## src/rtl/gardner_timing_loop_if.sv

```systemverilog
`default_nettype none
// +------------------------------------------------------------------+
// | Module   : gardner_timing_loop_if                                |
// | Timing-error handshake between the Gardner TED and timing loop.  |
// | Revision : 1.0                                                   |
// +------------------------------------------------------------------+
interface gardner_timing_loop_if #(
    parameter int ERROR_LENGTH_BITS = 25
);
    logic signed [ERROR_LENGTH_BITS-1:0] err;
    logic                                err_valid;
    logic                                err_ready;

    modport master (output err, output err_valid, input err_ready);
    modport slave  (input err, input err_valid, output err_ready);
endinterface
`default_nettype wire

```

## src/rtl/gardner_timing_loop.sv

```systemverilog
`default_nettype none
// +------------------------------------------------------------------+
// | Module   : gardner_timing_loop                                   |
// | PI loop filter + phase-accumulator NCO closing the Gardner symbol |
// | timing loop. Optional freeze input: GARDNER_TIMING_LOOP_FREEZE_EN.|
// | Revision : 1.0                                                   |
// +------------------------------------------------------------------+
module gardner_timing_loop #(
    parameter int SAMPLES_PER_SYMBOL = 4,
    parameter int ERROR_LENGTH_BITS  = 25,
    parameter int PHASE_LENGTH_BITS  = 16,
    parameter int ACCUM_LENGTH_BITS  = 32,
    parameter int KP_SHIFT           = 8,
    parameter int KI_SHIFT           = 16,
    parameter int LOCK_THRESHOLD     = 1024,
    parameter int LOCK_COUNT         = 8
) (
    input  wire logic                         clk,
    input  wire logic                         rst,
    gardner_timing_loop_if.slave              err_if,
    input  wire logic                         sample_valid,
    output logic                              trigger,
    output logic [PHASE_LENGTH_BITS-1:0]      phase,
    output logic                              locked
`ifdef GARDNER_TIMING_LOOP_FREEZE_EN
    ,
    input  wire logic                         freeze
`endif
);
    localparam int EB  = ERROR_LENGTH_BITS;
    localparam int PB  = PHASE_LENGTH_BITS;
    localparam int AB  = ACCUM_LENGTH_BITS;
    localparam int SW  = ACCUM_LENGTH_BITS + 2;
    localparam int LCW = $clog2(LOCK_COUNT + 1);

    localparam logic [PB-1:0]        INC_NOM   = PB'((1 << PB) / SAMPLES_PER_SYMBOL);
    localparam logic [PB-1:0]        INC_MIN   = INC_NOM >> 1;
    localparam logic [PB-1:0]        INC_MAX   = INC_NOM + (INC_NOM >> 1);
    localparam logic signed [SW-1:0] INC_MIN_W = {{(SW-PB){1'b0}}, INC_MIN};
    localparam logic signed [SW-1:0] INC_MAX_W = {{(SW-PB){1'b0}}, INC_MAX};
    localparam logic signed [AB-1:0] INTEG_MAX = {1'b0, {(AB-1){1'b1}}};
    localparam logic signed [AB-1:0] INTEG_MIN = {1'b1, {(AB-1){1'b0}}};
    localparam logic [EB-1:0]        THRESH    = EB'(LOCK_THRESHOLD);
    localparam logic [LCW-1:0]       LOCK_FULL = LCW'(LOCK_COUNT);

    logic                   ready;
    logic [PB-1:0]          inc;
    logic signed [AB-1:0]   integ;
    logic [LCW-1:0]         lock_cnt;

    logic                   accept;
    logic                   update;
    logic signed [EB-1:0]   p_next;
    logic signed [EB-1:0]   i_step;
    logic signed [AB:0]     integ_sum;
    logic signed [AB-1:0]   integ_next;
    logic signed [SW-1:0]   inc_sum;
    logic [PB-1:0]          inc_next;
    logic [PB:0]            phase_sum;
    logic [EB-1:0]          err_mag;
    logic                   err_is_min;
    logic                   in_lock;
    logic [LCW-1:0]         lock_next;

    assign err_if.err_ready = ready;

    always_comb begin
        accept = err_if.err_valid & ready;
        update = accept;
`ifdef GARDNER_TIMING_LOOP_FREEZE_EN
        update = accept & ~freeze;
`endif
        p_next    = err_if.err >>> KP_SHIFT;
        i_step    = err_if.err >>> KI_SHIFT;
        integ_sum = {integ[AB-1], integ} + {{(AB+1-EB){i_step[EB-1]}}, i_step};
        if (integ_sum[AB] != integ_sum[AB-1]) begin
            integ_next = integ_sum[AB] ? INTEG_MIN : INTEG_MAX;
        end else begin
            integ_next = integ_sum[AB-1:0];
        end

        // Wide enough that nominal + proportional + integral never wraps before the clamp.
        inc_sum = {{(SW-PB){1'b0}}, INC_NOM}
                + {{(SW-EB){p_next[EB-1]}}, p_next}
                + {{(SW-AB){integ_next[AB-1]}}, integ_next};
        if (inc_sum < INC_MIN_W) begin
            inc_next = INC_MIN;
        end else if (inc_sum > INC_MAX_W) begin
            inc_next = INC_MAX;
        end else begin
            inc_next = inc_sum[PB-1:0];
        end

        phase_sum = {1'b0, phase} + {1'b0, inc};

        // The most negative error has no positive magnitude, so it never counts as in lock.
        err_is_min = err_if.err[EB-1] & ~|err_if.err[EB-2:0];
        err_mag    = err_if.err[EB-1] ? $unsigned(-err_if.err) : $unsigned(err_if.err);
        in_lock    = ~err_is_min & (err_mag < THRESH);
        if (!in_lock) begin
            lock_next = '0;
        end else if (lock_cnt == LOCK_FULL) begin
            lock_next = LOCK_FULL;
        end else begin
            lock_next = lock_cnt + LCW'(1);
        end
    end

    always_ff @(posedge clk or posedge rst) begin
        if (rst) begin
            ready    <= 1'b0;
            phase    <= '0;
            trigger  <= 1'b0;
            inc      <= INC_NOM;
            integ    <= '0;
            lock_cnt <= '0;
            locked   <= 1'b0;
        end else begin
            ready <= 1'b1;
            if (sample_valid) begin
                phase   <= phase_sum[PB-1:0];
                trigger <= phase_sum[PB];
            end
            if (update) begin
                integ    <= integ_next;
                inc      <= inc_next;
                lock_cnt <= lock_next;
                locked   <= (lock_next == LOCK_FULL);
            end
        end
    end
endmodule
`default_nettype wire

```

## src/flat_wrapper.sv

```systemverilog
// flat-port wrapper written by rule: the top's interface ports become plain ports
module gardner_timing_loop_flat 
#(
    parameter int SAMPLES_PER_SYMBOL = 4,
    parameter int ERROR_LENGTH_BITS  = 25,
    parameter int PHASE_LENGTH_BITS  = 16,
    parameter int ACCUM_LENGTH_BITS  = 32,
    parameter int KP_SHIFT           = 8,
    parameter int KI_SHIFT           = 16,
    parameter int LOCK_THRESHOLD     = 1024,
    parameter int LOCK_COUNT         = 8
)
  (clk, rst, sample_valid, trigger, phase, locked, err_if_err, err_if_err_valid, err_if_err_ready);
  gardner_timing_loop_if #(.ERROR_LENGTH_BITS(ERROR_LENGTH_BITS)) err_if_i ();
  input  wire logic clk;
  input  wire logic rst;
  input  wire logic sample_valid;
  output logic trigger;
  output logic [PHASE_LENGTH_BITS-1:0] phase;
  output logic locked;
  input wire logic [$bits(err_if_i.err)-1:0] err_if_err;
  input wire logic [$bits(err_if_i.err_valid)-1:0] err_if_err_valid;
  output wire logic [$bits(err_if_i.err_ready)-1:0] err_if_err_ready;
  assign err_if_i.err = err_if_err;
  assign err_if_i.err_valid = err_if_err_valid;
  assign err_if_err_ready = err_if_i.err_ready;
  gardner_timing_loop #(.SAMPLES_PER_SYMBOL(SAMPLES_PER_SYMBOL), .ERROR_LENGTH_BITS(ERROR_LENGTH_BITS), .PHASE_LENGTH_BITS(PHASE_LENGTH_BITS), .ACCUM_LENGTH_BITS(ACCUM_LENGTH_BITS), .KP_SHIFT(KP_SHIFT), .KI_SHIFT(KI_SHIFT), .LOCK_THRESHOLD(LOCK_THRESHOLD), .LOCK_COUNT(LOCK_COUNT)) u_core (.clk(clk), .rst(rst), .err_if(err_if_i), .sample_valid(sample_valid), .trigger(trigger), .phase(phase), .locked(locked));
endmodule
```

## config.mk

```make
export PLATFORM = asap7
export DESIGN_NAME = gardner_timing_loop_flat
export DESIGN_NICKNAME = d
export VERILOG_FILES = /design/src/rtl/gardner_timing_loop_if.sv /design/src/rtl/gardner_timing_loop.sv /design/src/flat_wrapper.sv
export SDC_FILE = /design/constraint.sdc
export NUM_CORES = 1
export LEC_CHECK = 0
export BUFFER_PORTS_ARGS = -buffer_cell BUFx2_ASAP7_75t_R
export CAP_MARGIN = 20
export CELL_PAD_IN_SITES_DETAIL_PLACEMENT = 0
export CELL_PAD_IN_SITES_GLOBAL_PLACEMENT = 2
export CORE_MARGIN = 1
export CORE_UTILIZATION = 35
export CORNER = BC
export DETAILED_ROUTE_END_ITERATION = 16
export PLACE_DENSITY = 0.68
export SLEW_MARGIN = 20
export SYNTH_ARGS = -nofsm -noshare
export SYNTH_HDL_FRONTEND = slang
export SYNTH_SLANG_ARGS = --single-unit
```

## constraint.sdc

```tcl
# times in ps, capacitances in fF
create_clock -name clk -period 2790 [get_ports clk]
set_input_delay 697.5 -clock clk [delete_from_list [all_inputs] [get_ports clk]]
set_output_delay 697.5 -clock clk [all_outputs]
set_load 5 [all_outputs]
```

==> results of run 1 <==
layout by cell type, fill, tap and decap left out, types with 4 or more instances in the layout:
cell type / instances
DFFASRHQNx1_ASAP7_75t_R: 70
AOI211x1_ASAP7_75t_R: 17
NAND2x1_ASAP7_75t_R: 105
INVx1_ASAP7_75t_R: 101
OR3x1_ASAP7_75t_R: 44
NAND3x1_ASAP7_75t_R: 18
BUFx4_ASAP7_75t_R: 9
XNOR2x2_ASAP7_75t_R: 76
AO21x1_ASAP7_75t_R: 77
AOI22x1_ASAP7_75t_R: 5
AOI21x1_ASAP7_75t_R: 27
INVx2_ASAP7_75t_R: 4
AO32x1_ASAP7_75t_R: 25
OA211x2_ASAP7_75t_R: 28
OR5x1_ASAP7_75t_R: 14
TIEHIx1_ASAP7_75t_R: 71
OR4x1_ASAP7_75t_R: 21
AND2x2_ASAP7_75t_R: 89
AND5x1_ASAP7_75t_R: 16
XOR2x2_ASAP7_75t_R: 26
AO221x1_ASAP7_75t_R: 23
AO22x1_ASAP7_75t_R: 12
NOR2x1_ASAP7_75t_R: 39
OAI21x1_ASAP7_75t_R: 26
AND3x1_ASAP7_75t_R: 41
FAx1_ASAP7_75t_R: 16
NOR3x1_ASAP7_75t_R: 14
OA21x2_ASAP7_75t_R: 79
MAJx2_ASAP7_75t_R: 18
OA31x2_ASAP7_75t_R: 15
BUFx2_ASAP7_75t_R: 47
AOI221x1_ASAP7_75t_R: 5
AO31x2_ASAP7_75t_R: 19
BUFx3_ASAP7_75t_R: 8
AND4x1_ASAP7_75t_R: 36
AO211x2_ASAP7_75t_R: 17
OR2x2_ASAP7_75t_R: 28
where the power goes:
part | total (mW) | switching (mW) | internal [mW]
Sequential | 0.0758 | 0.0276 | 0.0482
Combinational | 0.422 | 0.220 | 0.202
Clock | 0.0282 | 0.0183 | 0.00995
Total | 0.526 | 0.265 | 0.260
cells in the mapped netlist, drive strengths merged, types with 27 or more instances:
master and count:
INV 106, NOR2 39, NAND2 105, OR3 44
AND2 90, OR2 28, AOI21 27, OA211 28
XNOR2 79, AND3 43, AND4 36, DFFASRHQN 70
OA21 79, BUF 91, AO21 80
cells by family after synthesis:
logic type / count (synthesis)
AND/OR/NAND/NOR: 470
adder cells (fa/ha/maj): 34
buffers and inverters: 197
flip-flops: 70
other: 1
XOR/XNOR: 105
AO/OA/AOI/OAI: 394
registers in the layout (all words and copies together) (netlist names):
| signal | count |
|---|---|
| u_core.integ | 32 |
| u_core.phase | 16 |
| u_core.inc | 15 |
| u_core.lock_cnt | 4 |
| u_core.err_if.err_ready | 1 |
| u_core.locked | 1 |
| u_core.trigger | 1 |
per-stage QoR:
stage / instances / total power [mW]
global placement: 1461 / 0.498
CTS: 1477 / 0.526
floorplan: 1341 / 0.457
global route: 1477 / 0.546
finish: 1477 / 0.526
detailed placement: 1461 / 0.497
final cells by class:
type                            instances  area [um^2]  area share [%]
Sequential cell                        70         26.5            16.1
Inverter                              106         4.72            2.87
Timing Repair Buffer                   55         4.13            2.50
Clock buffer                            9        0.919           0.557
Tie cell                               71         3.11            1.88
Multi-Input combinational cell       1003          119            72.5
Clock inverter                          7         1.39           0.840
Tap cell                              156         4.55            2.76
final timing paths:
kind                                   from               to  slack [ps]  cells past startpoint
min in group asynchronous               rst  u_core.integ[7]         653                      2
min reg2reg                  u_core.trigger   u_core.trigger          39                      1
min                          u_core.trigger   u_core.trigger          39                      1
max                          err_if_err[24]    u_core.inc[9]        1150                     35
max in group asynchronous               rst   u_core.inc[14]        2012                      3
max reg2reg                u_core.integ[11]    u_core.inc[9]        1836                     33
routing by layer:
| metal | routed length [um] | share of wire [%] | vias up |
|---|---|---|---|
| M1 | - | - | 4595 |
| M3 | 2050 | 47 | 567 |
| M4 | 309 | 7.1 | 60 |
| M2 | 1910 | 44 | 7297 |
| M6 | 0 | 0 | 0 |
| M7 | 0 | 0 | - |
| M5 | 60 | 1.4 | 0 |
==> flow_summary.html, run 1 <==
<table>
<tr><th>Metric</th><th>Value</th></tr>
<tr><th colspan="2">Placement</th></tr>
<tr><td>Cell area after placement</td><td>approximately 160 um^2</td></tr>
<tr><td>GPL Wtd Cong</td><td>between 0.5 and 0.6</td></tr>
<tr><td>Port buffer count</td><td>47</td></tr>
<tr><td>Worst slack at placement</td><td>1113 ps</td></tr>
<tr><td>Final HPWL DP</td><td>between 3000 and 4000 um</td></tr>
<tr><th colspan="2">Drt</th></tr>
<tr><td>Vias per Instance</td><td>8.48</td></tr>
<tr><td>Routed length per instance</td><td>2.93 um</td></tr>
<tr><td>First-pass iteration count of the detailed router</td><td>4</td></tr>
<tr><td>Antenna Violating Nets Remaining</td><td>0</td></tr>
<tr><td>Detailed Route WL</td><td>around 4300 um</td></tr>
<tr><td>Vias</td><td>12,500</td></tr>
<tr><td># DRC</td><td>0</td></tr>
<tr><td>Starting DRT DRC Count</td><td>305</td></tr>
<tr><th colspan="2">Run status</th></tr>
<tr><td>Result of the run</td><td>finished clean</td></tr>
<tr><th colspan="2">Timing</th></tr>
<tr><td>Final slew viol count</td><td>0</td></tr>
<tr><td>Unrepaired setup endpoints after global routing</td><td>no</td></tr>
<tr><td>Max Freq</td><td>about 610 MHz</td></tr>
<tr><td>Post-route worst hold slack</td><td>approximately 39 ps</td></tr>
<tr><td>Final worst-path setup slack</td><td>between 1000 and 1500 ps</td></tr>
<tr><td>Actual slew at the worst max-slew pin</td><td>between 150 and 200 ps</td></tr>
<tr><td>Setup violations, final</td><td>0</td></tr>
<tr><td>Minimum clock period after layout</td><td>between 1500 and 2000 ps</td></tr>
<tr><td>Clock Skews</td><td>approximately 5.2 ps</td></tr>
<tr><td>Total count of hold-check failures in the final report</td><td>0</td></tr>
<tr><td>Max-Slew Margin vs Limit</td><td>around 44%</td></tr>
<tr><td>Tcrit/Tclk final</td><td>between 50% and 60%</td></tr>
<tr><td>Accumulated negative setup slack</td><td>0 ps</td></tr>
<tr><th colspan="2">Final layout</th></tr>
<tr><td>End-of-flow core utilization</td><td>36.9%</td></tr>
<tr><td>Share of layout cells above drive strength 1</td><td>~37%</td></tr>
<tr><td>Final standard cell area without fillers</td><td>between 150 and 200 um^2</td></tr>
<tr><td># nets final</td><td>1,361</td></tr>
<tr><td>Area Overhead vs Synth</td><td>4.06%</td></tr>
<tr><td>Fill cell count</td><td>between 2,000 and 2,500</td></tr>
<tr><td>Antenna cell count</td><td>0</td></tr>
<tr><th colspan="2">Global routing</th></tr>
<tr><td>Number of global-route vias before repair</td><td>between 10,000 and 15,000</td></tr>
<tr><td>Total congestion overflow</td><td>0</td></tr>
<tr><td>Busiest grt layer</td><td>M2</td></tr>
<tr><td>Global routing usage summed across all routing layers</td><td>under 10%</td></tr>
<tr><td>Maximum number of pins on one net before global-route repair</td><td>46</td></tr>
<tr><td>M2 routing resource usage after global routing</td><td>between 20% and 30%</td></tr>
<tr><td>Global-route wire length before repair</td><td>between 6000 and 7000 um</td></tr>
<tr><td>M4 global-route usage</td><td>about 2.1%</td></tr>
<tr><td>Global routing M3 resource utilization</td><td>18.7%</td></tr>
<tr><th colspan="2">Floorplanning</th></tr>
<tr><td>Total number of placement rows</td><td>78</td></tr>
<tr><td>Starting Density</td><td>35.4%</td></tr>
<tr><td>Placeable core region</td><td>approximately 450 um^2</td></tr>
<tr><td>Number of primary I/O pins</td><td>48</td></tr>
<tr><td>Die area</td><td>between 500 and 600 um^2</td></tr>
<tr><td>Horizontal extent of the die</td><td>23.3 um</td></tr>
<tr><td>Die Y</td><td>roughly 23 um</td></tr>
<tr><th colspan="2">Synthesis</th></tr>
<tr><td>Post-synth design cell area</td><td>around 160 um^2</td></tr>
<tr><td>Number of unique standard cell types used by synthesis</td><td>56</td></tr>
<tr><td>Largest family of logic cells by synthesized area</td><td>compound AO/OA/AOI/OAI gates</td></tr>
<tr><td>Total of warnings raised by yosys</td><td>1</td></tr>
<tr><td>Area share of the largest cell type after synthesis</td><td>between 10% and 20%</td></tr>
<tr><td>Post-synthesis average cell area</td><td>roughly 0.12 um^2</td></tr>
<tr><td>Fraction of the yosys area taken by sequential cells</td><td>~17%</td></tr>
<tr><td>#FFs+latches synth</td><td>70</td></tr>
<tr><td>Largest cells by area after synthesis</td><td>DFFASRHQNx1_ASAP7_75t_R (17%), XNOR2x2_ASAP7_75t_R (7.7%), NAND2x1_ASAP7_75t_R (5.8%), OA21x2_ASAP7_75t_R (5.1%), AND2x2_ASAP7_75t_R (4.9%)</td></tr>
<tr><td>Parity-gate share of the synthesized area counting xor and xnor cells</td><td>a little over a tenth</td></tr>
<tr><td>Cell taking the most area after synthesis</td><td>DFFASRHQNx1_ASAP7_75t_R</td></tr>
<tr><td>Number of instances in the synthesized netlist</td><td>roughly 1,300</td></tr>
<tr><td>Area fraction in and, or, nand and nor cells after synthesis</td><td>~29%</td></tr>
<tr><td>Most instantiated flip-flop cell in the synthesis netlist</td><td>DFFASRHQNx1_ASAP7_75t_R</td></tr>
<tr><td>Share of async-settable or async-resettable flops after synthesis</td><td>100%</td></tr>
<tr><td>Synthesized-area fraction occupied by ao, oa, aoi and oai cells</td><td>between 30% and 40%</td></tr>
<tr><td>Adder-cell area share of the yosys netlist</td><td>3.55%</td></tr>
<tr><th colspan="2">Power</th></tr>
<tr><td>Lkg Pwr</td><td>~98 nW</td></tr>
<tr><td>Worst vdd rail ir drop</td><td>between 0.0006 and 0.0007 V</td></tr>
<tr><td>PD cells</td><td>approximately 3200 nW/um^2</td></tr>
<tr><th colspan="2">Worst setup path</th></tr>
<tr><td>Max FO, Critical Path</td><td>between 40 and 50</td></tr>
<tr><td>Number of buffer and inverter stages on the critical path</td><td>4</td></tr>
<tr><td>Critical path capture point type</td><td>register</td></tr>
<tr><td>Critical path data required time</td><td>2828 ps</td></tr>
<tr><td>Largest stage delay, worst path</td><td>63 ps</td></tr>
<tr><td>Worst endpoint data arrival time</td><td>1678 ps</td></tr>
<tr><td>Critical path type</td><td>primary input to register</td></tr>
<tr><td>Kind of launch point of the worst setup path</td><td>primary input</td></tr>
<tr><td>Critical path's slowest cell</td><td>BUFx3_ASAP7_75t_R</td></tr>
<tr><td>Dominant delay contributor by cell family on the critical path</td><td>simple AND/OR/NAND/NOR gates</td></tr>
<tr><th colspan="2">Clocking</th></tr>
<tr><td>CTS H-tree lvls</td><td>3</td></tr>
<tr><td>Number of buffers inserted during clock tree synthesis</td><td>9</td></tr>
<tr><td>Clock slew at the register clock pins of the worst setup and hold paths</td><td>between 20 and 25 ps</td></tr>
<tr><td>Max Root-Sink Buffers</td><td>2</td></tr>
<tr><td>Number of cells upsized or downsized after cts</td><td>0</td></tr>
<tr><td>Setup repair bufs after CTS</td><td>0</td></tr>
<tr><td>Root Driver</td><td>BUFx4_ASAP7_75t_R</td></tr>
<tr><td>Skew-Pair Late Insertion Delay</td><td>54 ps</td></tr>
<tr><td>Hold buffers post-CTS</td><td>0</td></tr>
<tr><td>TritonCTS Sinks</td><td>70</td></tr>
<tr><td>Clock tree from TritonCTS</td><td>done</td></tr>
<tr><th colspan="2">Run</th></tr>
<tr><td>MaxCap Viol Count</td><td>0</td></tr>
<tr><th colspan="2">Hold path</th></tr>
<tr><td>Kind of path behind the tightest hold check</td><td>register to register</td></tr>
</table>
Note: power is estimated with default switching activity, not from simulation.
==> inputs of run 2 (changes only) <==
--- a/config.mk
+++ b/config.mk
@@ -5,6 +5,7 @@
 export SDC_FILE = /design/constraint.sdc
 export NUM_CORES = 1
 export LEC_CHECK = 0
+export ABC_AREA = 1
 export BUFFER_PORTS_ARGS = -buffer_cell BUFx2_ASAP7_75t_R
 export CAP_MARGIN = 20
 export CELL_PAD_IN_SITES_DETAIL_PLACEMENT = 0
@@ -13,7 +14,7 @@
 export CORE_UTILIZATION = 35
 export CORNER = BC
 export DETAILED_ROUTE_END_ITERATION = 16
-export PLACE_DENSITY = 0.68
+export PLACE_DENSITY = 0.7
 export SLEW_MARGIN = 20
 export SYNTH_ARGS = -nofsm -noshare
 export SYNTH_HDL_FRONTEND = slang
==> constraint.sdc (replaced) <==
# times in ps, capacitances in fF
create_clock -name clk -period 1650 [get_ports clk]
set_input_delay 412.5 -clock clk [delete_from_list [all_inputs] [get_ports clk]]
set_output_delay 412.5 -clock clk [all_outputs]
set_load 5 [all_outputs]
==> flow_summary.html, run 2 <==
<table>
<tr><th>Metric</th><th>Value</th></tr>
<tr><th colspan="2">Synthesis</th></tr>
<tr><td>Number of instances in the synthesized netlist</td><td>1,333 (+4.9%)</td></tr>
<tr><td>#FFs+latches synth</td><td>70 (unchanged)</td></tr>
<tr><td>Post-synth design cell area</td><td>151 um^2 (-4.7%)</td></tr>
<tr><td>Area fraction in and, or, nand and nor cells after synthesis</td><td>29.5% (+0.74 points)</td></tr>
<tr><td>Largest cells by area after synthesis</td><td>DFFASRHQNx1_ASAP7_75t_R (18%), AOI21x1_ASAP7_75t_R (12%), NOR2x1_ASAP7_75t_R (11%), OAI21x1_ASAP7_75t_R (8.7%), XOR2x2_ASAP7_75t_R (8.5%)</td></tr>
<tr><td>Adder-cell area share of the yosys netlist</td><td>2.69% (-0.87 points)</td></tr>
<tr><td>Parity-gate share of the synthesized area counting xor and xnor cells</td><td>11.3% (+0.68 points)</td></tr>
<tr><td>Area share of the largest cell type after synthesis</td><td>17.6% (+0.83 points)</td></tr>
<tr><td>Synth cell count leaders</td><td>INVx1_ASAP7_75t_R (211), NOR2x1_ASAP7_75t_R (188), AOI21x1_ASAP7_75t_R (150)</td></tr>
<tr><td>Most instantiated flip-flop cell in the synthesis netlist</td><td>DFFASRHQNx1_ASAP7_75t_R</td></tr>
<tr><td>Post-synthesis average cell area</td><td>0.113 um^2 (-9.2%)</td></tr>
<tr><td>Total of warnings raised by yosys</td><td>1 (unchanged)</td></tr>
<tr><td>Number of unique standard cell types used by synthesis</td><td>47 (-16%)</td></tr>
<tr><td>Top-count cell post-synth</td><td>INVx1_ASAP7_75t_R</td></tr>
<tr><td>Synthesized-area fraction occupied by ao, oa, aoi and oai cells</td><td>29.4% (-3.1 points)</td></tr>
<tr><td>Share of async-settable or async-resettable flops after synthesis</td><td>100% (unchanged)</td></tr>
<tr><td>Cell taking the most area after synthesis</td><td>DFFASRHQNx1_ASAP7_75t_R</td></tr>
<tr><td>Largest family of logic cells by synthesized area</td><td>simple AND/OR/NAND/NOR gates</td></tr>
<tr><td>Fraction of the yosys area taken by sequential cells</td><td>17.6% (+0.83 points)</td></tr>
<tr><th colspan="2">Floorplanning</th></tr>
<tr><td>Number of primary I/O pins</td><td>48 (unchanged)</td></tr>
<tr><td>Die area</td><td>518 um^2 (-4.3%)</td></tr>
<tr><td>Die Y</td><td>22.8 um (-2.2%)</td></tr>
<tr><td>Horizontal extent of the die</td><td>22.8 um (-2.2%)</td></tr>
<tr><td>Placeable core region</td><td>426 um^2 (-4.8%)</td></tr>
<tr><td>Total number of placement rows</td><td>76 (-2.6%)</td></tr>
<tr><td>Starting Density</td><td>35.5% (about the same)</td></tr>
<tr><th colspan="2">Global routing</th></tr>
<tr><td>Global routing usage summed across all routing layers</td><td>8.28% (-1.3 points)</td></tr>
<tr><td>Number of global-route vias before repair</td><td>9,914 (-8.5%)</td></tr>
<tr><td>Global-route wire length before repair</td><td>5320 um (-17%)</td></tr>
<tr><td>Total congestion overflow</td><td>0 (unchanged)</td></tr>
<tr><td>Maximum number of pins on one net before global-route repair</td><td>53 (+15%)</td></tr>
<tr><th colspan="2">Drt</th></tr>
<tr><td>Vias</td><td>10,700 (-15%)</td></tr>
<tr><td># DRC</td><td>0 (unchanged)</td></tr>
<tr><td>Routed length on M2</td><td>1560 um (-18%)</td></tr>
<tr><td>Detail Route M4 WL</td><td>133 um (-57%)</td></tr>
<tr><td>Starting DRT DRC Count</td><td>192 (-37%)</td></tr>
<tr><td>First-pass iteration count of the detailed router</td><td>4 (unchanged)</td></tr>
<tr><td>Routed length per instance</td><td>2.13 um (-27%)</td></tr>
<tr><td>Antenna Violating Nets Remaining</td><td>0 (unchanged)</td></tr>
<tr><td>Detailed Route WL</td><td>3370 um (-22%)</td></tr>
<tr><td>Vias per Instance</td><td>6.76 (-20%)</td></tr>
<tr><td>Routed length on M3</td><td>1620 um (-21%)</td></tr>
<tr><th colspan="2">Final layout</th></tr>
<tr><td>Most frequent cells in the layout</td><td>INVx1_ASAP7_75t_R (210), NOR2x1_ASAP7_75t_R (188), AOI21x1_ASAP7_75t_R (150), NAND2x1_ASAP7_75t_R (129)</td></tr>
<tr><td>Final standard cell area without fillers</td><td>160 um^2 (-2.9%)</td></tr>
<tr><td>Antenna cell count</td><td>0 (unchanged)</td></tr>
<tr><td>Top flop regs</td><td>u_core.integ x32, u_core.phase x16, u_core.inc x15</td></tr>
<tr><td>Most frequent standard cell in the layout excluding fill and tap cells</td><td>INVx1_ASAP7_75t_R</td></tr>
<tr><td># nets final</td><td>1,469 (+7.9%)</td></tr>
<tr><td>Number of flip-flops under the largest register name</td><td>32 (unchanged)</td></tr>
<tr><td>Share of layout cells above drive strength 1</td><td>20.9% (-16 points)</td></tr>
<tr><td>Register bank with the most flops</td><td>u_core.integ</td></tr>
<tr><td>Area Overhead vs Synth</td><td>6.07%</td></tr>
<tr><th colspan="2">Worst setup path</th></tr>
<tr><td>Dominant delay contributor by cell family on the critical path</td><td>buffers and inverters</td></tr>
<tr><td>Critical path data required time</td><td>1687 ps (-1141 ps)</td></tr>
<tr><td>Worst endpoint data arrival time</td><td>1374 ps (-304 ps)</td></tr>
<tr><td>Critical Path Source</td><td>err_if_err[24]</td></tr>
<tr><td>Critical path type</td><td>primary input to register</td></tr>
<tr><td>Critical path's slowest cell</td><td>INVx1_ASAP7_75t_R</td></tr>
<tr><td>Number of buffer and inverter stages on the critical path</td><td>7 (+3)</td></tr>
<tr><td>Max FO, Critical Path</td><td>38 (-16%)</td></tr>
<tr><td>Largest stage delay, worst path</td><td>81 ps (+18 ps)</td></tr>
<tr><td>Critical path capture point type</td><td>register</td></tr>
<tr><td>Reg-to-reg startpoint</td><td>u_core.integ[2]</td></tr>
<tr><td>Kind of launch point of the worst setup path</td><td>primary input</td></tr>
<tr><td>Cell type with the highest occurrence count on the critical path</td><td>AOI21x1_ASAP7_75t_R</td></tr>
<tr><th colspan="2">Timing</th></tr>
<tr><td>Tcrit/Tclk final</td><td>81.0%</td></tr>
<tr><td>Max-Slew Margin vs Limit</td><td>50.1% (+6.1 points)</td></tr>
<tr><td>Accumulated negative setup slack</td><td>0 ps (unchanged)</td></tr>
<tr><td>Max Freq</td><td>around 750 MHz</td></tr>
<tr><td>Final slew viol count</td><td>0 (unchanged)</td></tr>
<tr><td>Setup violations, final</td><td>0 (unchanged)</td></tr>
<tr><td>Total count of hold-check failures in the final report</td><td>0 (unchanged)</td></tr>
<tr><td>Minimum clock period after layout</td><td>around 1300 ps</td></tr>
<tr><td>Unrepaired setup endpoints after global routing</td><td>no</td></tr>
<tr><td>Clock Skews</td><td>4.60 ps (-0.599 ps)</td></tr>
<tr><td>Actual slew at the worst max-slew pin</td><td>160 ps (-19.4 ps)</td></tr>
<tr><th colspan="2">Placement</th></tr>
<tr><td>Final HPWL DP</td><td>2790 um (-16%)</td></tr>
<tr><td>Port buffer count</td><td>47 (unchanged)</td></tr>
<tr><td>GPL Wtd Cong</td><td>0.565 (-1.6%)</td></tr>
<tr><td>Cell area after placement</td><td>158 um^2 (-2.7%)</td></tr>
<tr><th colspan="2">Clocking</th></tr>
<tr><td>Number of cells upsized or downsized after cts</td><td>0 (unchanged)</td></tr>
<tr><td>Setup repair bufs after CTS</td><td>0 (unchanged)</td></tr>
<tr><td>Hold buffers post-CTS</td><td>0 (unchanged)</td></tr>
<tr><td>Skew-Pair Late Insertion Delay</td><td>53 ps (about the same)</td></tr>
<tr><td>CTS H-tree lvls</td><td>3 (unchanged)</td></tr>
<tr><td>Root Driver</td><td>BUFx4_ASAP7_75t_R</td></tr>
<tr><td>Max Root-Sink Buffers</td><td>2 (unchanged)</td></tr>
<tr><td>Clock tree from TritonCTS</td><td>done</td></tr>
<tr><td>Clock slew at the register clock pins of the worst setup and hold paths</td><td>18 ps (-5 ps)</td></tr>
<tr><td>Number of buffers inserted during clock tree synthesis</td><td>9 (unchanged)</td></tr>
<tr><td>TritonCTS Sinks</td><td>70 (unchanged)</td></tr>
<tr><th colspan="2">Hold path</th></tr>
<tr><td>Kind of path behind the tightest hold check</td><td>register to register</td></tr>
<tr><td>Start point of the worst hold path</td><td>u_core.trigger</td></tr>
<tr><th colspan="2">Run</th></tr>
<tr><td>MaxCap Viol Count</td><td>0 (unchanged)</td></tr>
<tr><th colspan="2">Run status</th></tr>
<tr><td>Result of the run</td><td>finished clean</td></tr>
</table>
[run 2: cell types whose count changed after synthesis, moves of 41 or more]
cell / before / now
XNOR2x2_ASAP7_75t_R: 76 / 19
OA21x2_ASAP7_75t_R: 79 / 18
INVx1_ASAP7_75t_R: 102 / 211
XOR2x2_ASAP7_75t_R: 26 / 80
OAI21x1_ASAP7_75t_R: 26 / 112
AOI21x1_ASAP7_75t_R: 27 / 150
AND2x2_ASAP7_75t_R: 89 / 45
BUFx2_ASAP7_75t_R: 67 / 26
NOR2x1_ASAP7_75t_R: 39 / 188
[run 2: final timing paths]
| path | endpoint | slack (ps) | cells after the start |
|---|---|---|---|
| worst max-delay path | u_core.inc[1] | 313 | 35 |
| worst min register to register | u_core.trigger | 39 | 1 |
| worst max register to register | u_core.inc[1] | 737 | 36 |
| min in group asynchronous | u_core.phase[2] | 368 | 2 |
| worst min-delay path | u_core.trigger | 39 | 1 |
| max in group asynchronous | u_core.integ[23] | 1185 | 3 |
[run 2: cell type report]
class	count	area, um^2
clock buffers	11	1.39
multi-input cells	993	110
tie cells	71	3.11
flip-flops and latches	70	26.5
inverters	226	10.1
clock inverters	5	0.467
repair buffers	53	3.95
well taps	152	4.43
fillers	2277	265
[run 2: logic make-up after synthesis]
group,count (synthesis)
and+or+nand+nor,458
AOI/OAI and AO/OA,407
buffers and inverters,269
xor gates and xnor gates,106
DFF,70
adders and majority gates,22
other,1
[run 2: routing by layer]
| metal | global-route usage [%] | vias up | share of wire [%] |
|---|---|---|---|
| M1 | - | 4303 | - |
| M2 | 20.9 | 6083 | 46 |
| M3 | 16.1 | 250 | 48 |
| M4 | 1.69 | 44 | 3.9 |
| M5 | 1.67 | 0 | 1.9 |
| M6 | 0 | 0 | 0 |
| M7 | 0 | - | 0 |
[run 2: metrics by stage]
step,worst slack (ps),utilization (%),hold slack (ps),instances
after global placement,282,37.2,39.0,1565
after floorplan,538,-,37.4,1403
after CTS,328,37.6,39.0,1581
final,313,37.6,38.9,1581
after detailed placement,270,37.2,38.7,1565
after global routing,276,37.6,40.1,1581
Power of run 2 is not shown: default switching activity piles up to over one toggle a cycle in this logic, so the estimate is an artifact.
